--- src/rtl/register_file_param.sv ---
// register_file_param: parameterised register file, one write port and two
// registered read ports with per-port valid flags.
// Optional feature macro: REGFILE_BYPASS_EN -- when defined, a read and a write
// to the same address on the same edge return the data being written.
module register_file_param #(
  parameter int unsigned WIDTH    = 4,
  parameter int unsigned DEPTH    = 4,
  parameter int unsigned ZERO_REG = 0,
  localparam int unsigned AW      = $clog2(DEPTH)
) (
  input  logic             i_clk,
  input  logic             i_reset_n,
  input  logic [AW-1:0]    i_reg_write,
  input  logic [WIDTH-1:0] i_port_write,
  input  logic             i_write_enable,
  input  logic [AW-1:0]    i_reg_read_0,
  input  logic [AW-1:0]    i_reg_read_1,
  input  logic             i_read_en_0,
  input  logic             i_read_en_1,
  output logic [WIDTH-1:0] o_port_read_0,
  output logic [WIDTH-1:0] o_port_read_1,
  output logic             o_valid_0,
  output logic             o_valid_1
);

  logic [WIDTH-1:0] regs [DEPTH];
  logic             write_ok_c;
  logic [WIDTH-1:0] rd_data_0_c;
  logic [WIDTH-1:0] rd_data_1_c;

  // Value a read of addr sees at this edge, including bypass and zero register.
  function automatic logic [WIDTH-1:0] read_mux(input logic [AW-1:0] addr);
    logic [WIDTH-1:0] val;
    val = regs[addr];
`ifdef REGFILE_BYPASS_EN
    if (i_write_enable && (i_reg_write == addr)) begin
      val = i_port_write;
    end
`endif
    if ((ZERO_REG != 0) && (addr == '0)) begin
      val = '0;
    end
    return val;
  endfunction

  // Write qualification: register 0 is read-only when hardwired to zero.
  always_comb begin
    write_ok_c = i_write_enable;
    if ((ZERO_REG != 0) && (i_reg_write == '0)) begin
      write_ok_c = 1'b0;
    end
  end

  // Read data selection for both ports.
  always_comb begin
    rd_data_0_c = read_mux(i_reg_read_0);
    rd_data_1_c = read_mux(i_reg_read_1);
  end

  // Register array storage with asynchronous clear.
  always_ff @(posedge i_clk or negedge i_reset_n) begin
    if (!i_reset_n) begin
      for (int unsigned i = 0; i < DEPTH; i++) begin
        regs[i] <= '0;
      end
    end else if (write_ok_c) begin
      regs[i_reg_write] <= i_port_write;
    end
  end

  // Read port 0 output register: load on request, otherwise hold data and drop valid.
  always_ff @(posedge i_clk or negedge i_reset_n) begin
    if (!i_reset_n) begin
      o_port_read_0 <= '0;
      o_valid_0     <= 1'b0;
    end else begin
      o_valid_0 <= i_read_en_0;
      if (i_read_en_0) begin
        o_port_read_0 <= rd_data_0_c;
      end
    end
  end

  // Read port 1 output register: load on request, otherwise hold data and drop valid.
  always_ff @(posedge i_clk or negedge i_reset_n) begin
    if (!i_reset_n) begin
      o_port_read_1 <= '0;
      o_valid_1     <= 1'b0;
    end else begin
      o_valid_1 <= i_read_en_1;
      if (i_read_en_1) begin
        o_port_read_1 <= rd_data_1_c;
      end
    end
  end

endmodule

--- config.mk ---
export PLATFORM = asap7
export DESIGN_NAME = register_file_param
export DESIGN_NICKNAME = d
export VERILOG_FILES = /design/src/rtl/register_file_param.sv
export SDC_FILE = /design/constraint.sdc
export NUM_CORES = 1
export LEC_CHECK = 0
export ABC_AREA = 1
export BUFFER_PORTS_ARGS = -buffer_cell BUFx2_ASAP7_75t_R
export CAP_MARGIN = 20
export CORE_MARGIN = 1.2
export CORE_UTILIZATION = 51
export CORNER = BC
export DETAILED_ROUTE_END_ITERATION = 12
export PLACE_DENSITY = 0.87
export SKIP_LAST_GASP = 1
export SYNTH_ARGS = -nofsm -noshare
export SYNTH_HDL_FRONTEND = slang
export SYNTH_SLANG_ARGS = --single-unit
export TNS_END_PERCENT = 20
--- constraint.sdc ---
# times in ps, capacitances in fF
create_clock -name i_clk -period 100 [get_ports i_clk]
set_input_delay 20 -clock i_clk [delete_from_list [all_inputs] [get_ports i_clk]]
set_output_delay 20 -clock i_clk [all_outputs]
set_load 5 [all_outputs]
==> impl_metrics.tcl, run 1 <==
set metrics [dict create \
    numCtsBuffers 3 \
    route.detailed.drc 0 \
    criticalPathCategory "reg -> out" \
    clockBufferDepth 2 \
    hold_class "in -> async" \
    clk_pin_slew_ps 31 \
    required_ps 80 \
    synth_comb_area_leader "compound AO/OA/AOI/OAI gates" \
    vdd.ir_drop.worst_mv 13.0 \
    root_buffer "BUFx2" \
    clkLatencyLatePin_ps 37 \
    status "finished with violations" \
    dr.pass1.iters 2 \
    drt_iter0_drc 30 \
    die_x_um 8.92 \
    grt_pass1_vias 1534 \
    tightest_slew_ps 84.3 \
    reg2reg_depth 3 \
    endpoint_kind "output port" \
    gp_congestion 0.499 \
    syn_area_per_cell_um2 0.146 \
    finalHoldViolCount 0 \
    path_cells "INVx1 -> BUFx3" \
    fin_crit_sh 1.32 \
    cts_tree "built" \
    layout.nets 255 \
    rr_endpoint "o_port_read_0[3]" \
    port_buffers 24 \
    slew_violations 0 \
    ys_warn_count 1 \
    core_area_um2 39.9 \
    path_buf_inv 2 \
    max_freq_ghz 7.57 \
    cp_slowest_cell "DFFASRHQNx1" \
    critical_path.startpoint "o_port_read_0[1]" \
    synth_xor_xnor_area_share 0 \
    synth_compound_area_frac 0.302 \
    crit_family "flip-flops" \
    fin_ws_ps -32.1 \
    r2r-start "regs[7]" \
    wl_um 411 \
    synth-simple-area-share 0.155 \
    place_inst 264 \
    cp_max_fo 2 \
    h-tree-depth 1 \
    synthAdderAreaFrac 0 \
    setup-tns-final_ps -348 \
    power_density_nw_per_um2 36600 \
    nFillCells 195 \
    initial_core_util 0.543 \
    critPathLaunchType "flop" \
    violations "setup timing" \
    vias 1568 \
    area_growth_pct 36.6 \
    io_pins 25 \
    rsz0062_at_grt "true" \
    period_minus_slack_ps 132 \
    drive_gt1_frac 0.326 \
    synth-seq-cells 26 \
    slew_headroom 0.737 \
    final_cells 285 \
    fin_skew_ps 3.78 \
    p_leak_uw 0.0136 \
    cp_num_cells 2 \
    ys_seq_area_frac 0.455 \
    ys_types 13 \
    crit_path_end "o_port_read_0[1]" \
    fp.dieH_um 8.92 \
    n_antenna_cell 0 \
    rows 23 \
    worstPathArrival_ps 112 \
    clock-sinks 26 \
    grt_start_max_net_pins 27 \
    reg2reg_slack_ps -10 \
    synth_area_um2 21.7 \
    wire_per_inst_um 1.44 \
    netlist_instances 148 \
    grt_first_pass_wirelength_um 706 \
    antenna_left 0 \
    die_area_um2 79.5 \
    finalSetupViolations 18 \
    via_per_inst 5.50 \
    grt_overflow 0 \
    maxCapViolCount 0 \
    critPathMaxStageDelay_ps 45 \
    post-dp-hpwl_um 329 \
    grt_usage 0.0696 \
]
==> how the worst min path moves through the flow <==
stage	slack, ps	end	startpoint	depth (start not counted)
after floorplan	3	o_port_read_0[0]	i_reset_n	0
final	2	o_port_read_0[2]	i_reset_n	2
after global routing	2	o_port_read_0[3]	i_reset_n	2
after global placement	33	o_port_read_0[1]	i_reset_n	1
after CTS	2	o_port_read_0[2]	i_reset_n	2
after detailed placement	34	o_port_read_0[2]	i_reset_n	1
==> final cells by class <==
cell class	instances	area, um^2	share of cell area
sequential	26	9.86	0.333
multi-input combinational	92	9.89	0.334
clock buffer	4	0.394	0.0133
tie	26	1.14	0.0385
timing repair buffer	69	5.88	0.199
inverter	22	1.08	0.0365
tap	46	1.34	0.0454
==> through the flow <==
step / power (uW) / util / worst slack [ps] / area, um^2 / hold WS, ps
global placement: 832 / 0.693 / -10.6 / 27.7 / 33.3
global route: 1120 / 0.741 / -37.7 / 29.6 / 1.55
finish: 1080 / 0.741 / -32.1 / 29.6 / 1.88
floorplan: 692 / - / 2.94 / 22.7 / 3.10
detailed placement: 840 / 0.693 / -13.1 / 27.7 / 34.0
CTS: 1080 / 0.737 / -29.0 / 29.4 / 1.98
==> cells in the mapped netlist <==
cell         count  area (um^2)
INVx1           18        0.787
OAI21x1         20         2.33
NAND3x2          1        0.292
BUFx3            3        0.262
INVx3            4        0.292
BUFx6f           2        0.292
NAND2x1         20         1.75
NOR2x1          12         1.05
AND3x1           3        0.262
BUFx4f           2        0.233
AOI21x1         36         4.20
TIEHIx1          1       0.0437
DFFASRHQNx1     26         9.86
==> placed cells by master, fill, tap and decap left out, types with 3 or more instances in the layout <==
master	instances
OAI21x1	20
INVx3	4
NAND2x1	20
BUFx3	43
INVx1	18
TIEHIx1	26
DFFASRHQNx1	26
BUFx6f	3
NOR2x1	12
AOI21x1	36
AND3x1	3
BUFx2	26
==> registers in the layout, summed over array words and instances, names as in the netlist <==
signal and count:
o_port_read_1 4, o_port_read_0 4, o_valid_0 1, regs 16
o_valid_1 1
==> repair_timing <==
item                                   in CTS  in global routing
resized for setup                           8                  0
setup buffers                               8                  2
setup endpoints to repair                  18                 18
endpoints found under the hold margin      34                  0
hold buffers                                7                  0
==> logic make-up after synthesis <==
family | after synthesis
AOI/OAI and AO/OA | 56
and+or+nand+nor | 36
buffers and inverters | 29
DFF | 26
other | 1
==> routing by layer <==
layer | routed length (um) | GRT usage | share of wire
M2 | 144 | 0.144 | 0.35
M3 | 225 | 0.154 | 0.55
M4 | 31 | 0.0209 | 0.075
M5 | 9 | 0.0163 | 0.022
M6 | 0 | 0 | 0
M7 | 0 | 0 | 0
==> where the power goes <==
| part | total (uW) | leakage [uW] | internal (uW) | switching (uW) |
|---|---|---|---|---|
| clock network | 200 | 0.000283 | 86.2 | 114 |
| registers | 465 | 0.00309 | 409 | 55.5 |
| logic | 417 | 0.0103 | 194 | 223 |
| total | 1080 | 0.0136 | 689 | 393 |
Note: power is estimated with default switching activity, not from simulation.
==> run 2, diff against run 1 <==
--- a/config.mk
+++ b/config.mk
@@ -8,11 +8,11 @@
 export ABC_AREA = 1
 export BUFFER_PORTS_ARGS = -buffer_cell BUFx2_ASAP7_75t_R
 export CAP_MARGIN = 20
-export CORE_MARGIN = 1.2
-export CORE_UTILIZATION = 51
+export CORE_MARGIN = 1
+export CORE_UTILIZATION = 40
 export CORNER = BC
 export DETAILED_ROUTE_END_ITERATION = 12
-export PLACE_DENSITY = 0.87
+export PLACE_DENSITY = 0.71
 export SKIP_LAST_GASP = 1
 export SYNTH_ARGS = -nofsm -noshare
 export SYNTH_HDL_FRONTEND = slang
==> constraint.sdc (replaced) <==
# times in ps, capacitances in fF
create_clock -name i_clk -period 150 [get_ports i_clk]
set_input_delay 30 -clock i_clk [delete_from_list [all_inputs] [get_ports i_clk]]
set_output_delay 30 -clock i_clk [all_outputs]
set_load 5 [all_outputs]
==> impl_metrics.tcl, run 2 (synthesis gave the netlist of run 1 again) <==
set metrics [dict create \
    status "finished clean" \
    n_antenna_cell 0 \
    r2r-start "regs[4]" \
    numCtsBuffers 3 \
    critical_path.startpoint "o_port_read_1[0]" \
    root_buffer "BUFx2" \
    finalHoldViolCount 0 \
    cp_max_fo 2 \
    p_leak_uw 0.0105 \
    regMostFlops "regs" \
    critPathLaunchType "flop" \
    worstPathArrival_ps 114 \
    seqPwrFrac 0.493 \
    switching_share 0.382 \
    initial_core_util 0.423 \
    postLayoutCellArea_um2 26.1 \
    layout.nets 216 \
    wl_um 344 \
    postCtsSetupBuffers 0 \
    via_per_inst 5.34 \
    p_comb_frac 0.292 \
    h-tree-depth 1 \
    wl_m2_um 146 \
    grt_overflow 0 \
    grt_start_max_net_pins 27 \
    clockBufferDepth 2 \
    dr_wl_m4_um 25 \
    rows 26 \
    place_area_um2 25.5 \
    cts_tree "built" \
    io_pins 25 \
    rsz0062_at_grt "false" \
    path_cells "INVx1 -> BUFx2" \
    wl_m3_um 161 \
    area_growth_pct 20.5 \
    antenna_left 0 \
    grt_pass1_vias 1296 \
    grt_first_pass_wirelength_um 591 \
    dr.pass1.iters 2 \
    tightest_slew_ps 87.9 \
    fin_crit_sh 0.960 \
    die_x_um 9.36 \
    die_area_um2 87.6 \
    fin_skew_ps 2.78 \
    final_cell_mix "36 x AOI21x1, 30 x BUFx2, 26 x DFFASRHQNx1, 26 x TIEHIx1" \
    clock-sinks 26 \
    multiInputGateArea_um2 9.89 \
    gp_congestion 0.499 \
    criticalPathCategory "reg -> out" \
    nFillCells 307 \
    min_from "i_read_en_1" \
    clk_pin_slew_ps 33 \
    route.detailed.drc 0 \
    core_area_um2 51.2 \
    hold_class "in -> reg" \
    wire_per_inst_um 1.37 \
    drt_iter0_drc 21 \
    maxCapViolCount 0 \
    slew_headroom 0.725 \
    vias 1345 \
    seq_area_um2 9.86 \
    critPathMaxStageDelay_ps 44 \
    vdd.ir_drop.worst_mv 4.15 \
    slew_violations 0 \
    max_freq_ghz 6.95 \
    top_regs "regs: 16 flops, o_port_read_0: 4 flops, o_port_read_1: 4 flops" \
    clkLatencyLatePin_ps 37 \
    switching_power_uw 244 \
    mostFrequentLayoutCell "AOI21x1" \
    finalSetupViolations 0 \
    cp_slowest_cell "DFFASRHQNx1" \
    required_ps 120 \
    drive_gt1_frac 0.195 \
    setup-tns-final_ps 0 \
    period_minus_slack_ps 144 \
    endpoint_kind "output port" \
    fp.dieH_um 9.36 \
    fin_util 0.510 \
    grt_usage 0.0526 \
    port_buffers 24 \
    post-dp-hpwl_um 292 \
    power_density_nw_per_um2 24500 \
    intPower_uw 395 \
    largest_reg_flops 16 \
    clockPowerShare 0.214 \
]
[run 2: timing repair]
action	CTS	global route
hold buffers	2	1
endpoints found under the hold margin	2	5
gates resized for setup	0	0
[run 2: power by group through the flow]
stage	registers (uW)	logic, uW	clock network [uW]
global route	318	197	144
global placement	322	186	0
floorplan	316	145	0
detailed placement	323	187	0
CTS	316	188	139
finish	315	187	137
[run 2: worst paths after layout]
| check | to | slack (ps) | cells after the start |
|---|---|---|---|
| max | o_port_read_1[0] | 6 | 2 |
| min | o_valid_1 | 6 | 2 |
| max reg2reg | o_port_read_1[0] | 43 | 3 |
| min reg2reg | regs[13] | 41 | 1 |
| max in group asynchronous | regs[10] | 116 | 2 |
| min in group asynchronous | o_valid_1 | 9 | 2 |
[run 2: stage by stage]
| stage | total power [uW] | instances | hold slack, ps | setup WS (ps) |
|---|---|---|---|---|
| after global placement | 508 | 245 | 38.8 | 19.4 |
| after CTS | 643 | 251 | 0.864 | 5.45 |
| after detailed placement | 510 | 245 | 39.1 | 18.0 |
| after floorplan | 462 | 173 | 13.1 | 50.6 |
| final | 639 | 252 | 5.86 | 6.01 |
| after global routing | 660 | 252 | 5.77 | 0.612 |
[run 2: cell type report]
class | count | area share
repair buffers | 30 | 0.0855
tie cells | 26 | 0.0436
multi-input cells | 92 | 0.379
clock buffers | 4 | 0.0151
inverters | 22 | 0.0413
flip-flops and latches | 26 | 0.378
well taps | 52 | 0.0581
[run 2: critical path, delay by kind of cell, from the launching register on]
family	cells	cell delay, ps
buffers and inverters	2	32
DFF	1	44
[run 2: routing by layer]
metal	share of wire	global-route usage
M6	0	0
M7	0	0
M2	0.42	0.122
M5	0.029	0.0162
M4	0.073	0.0178
M3	0.47	0.101
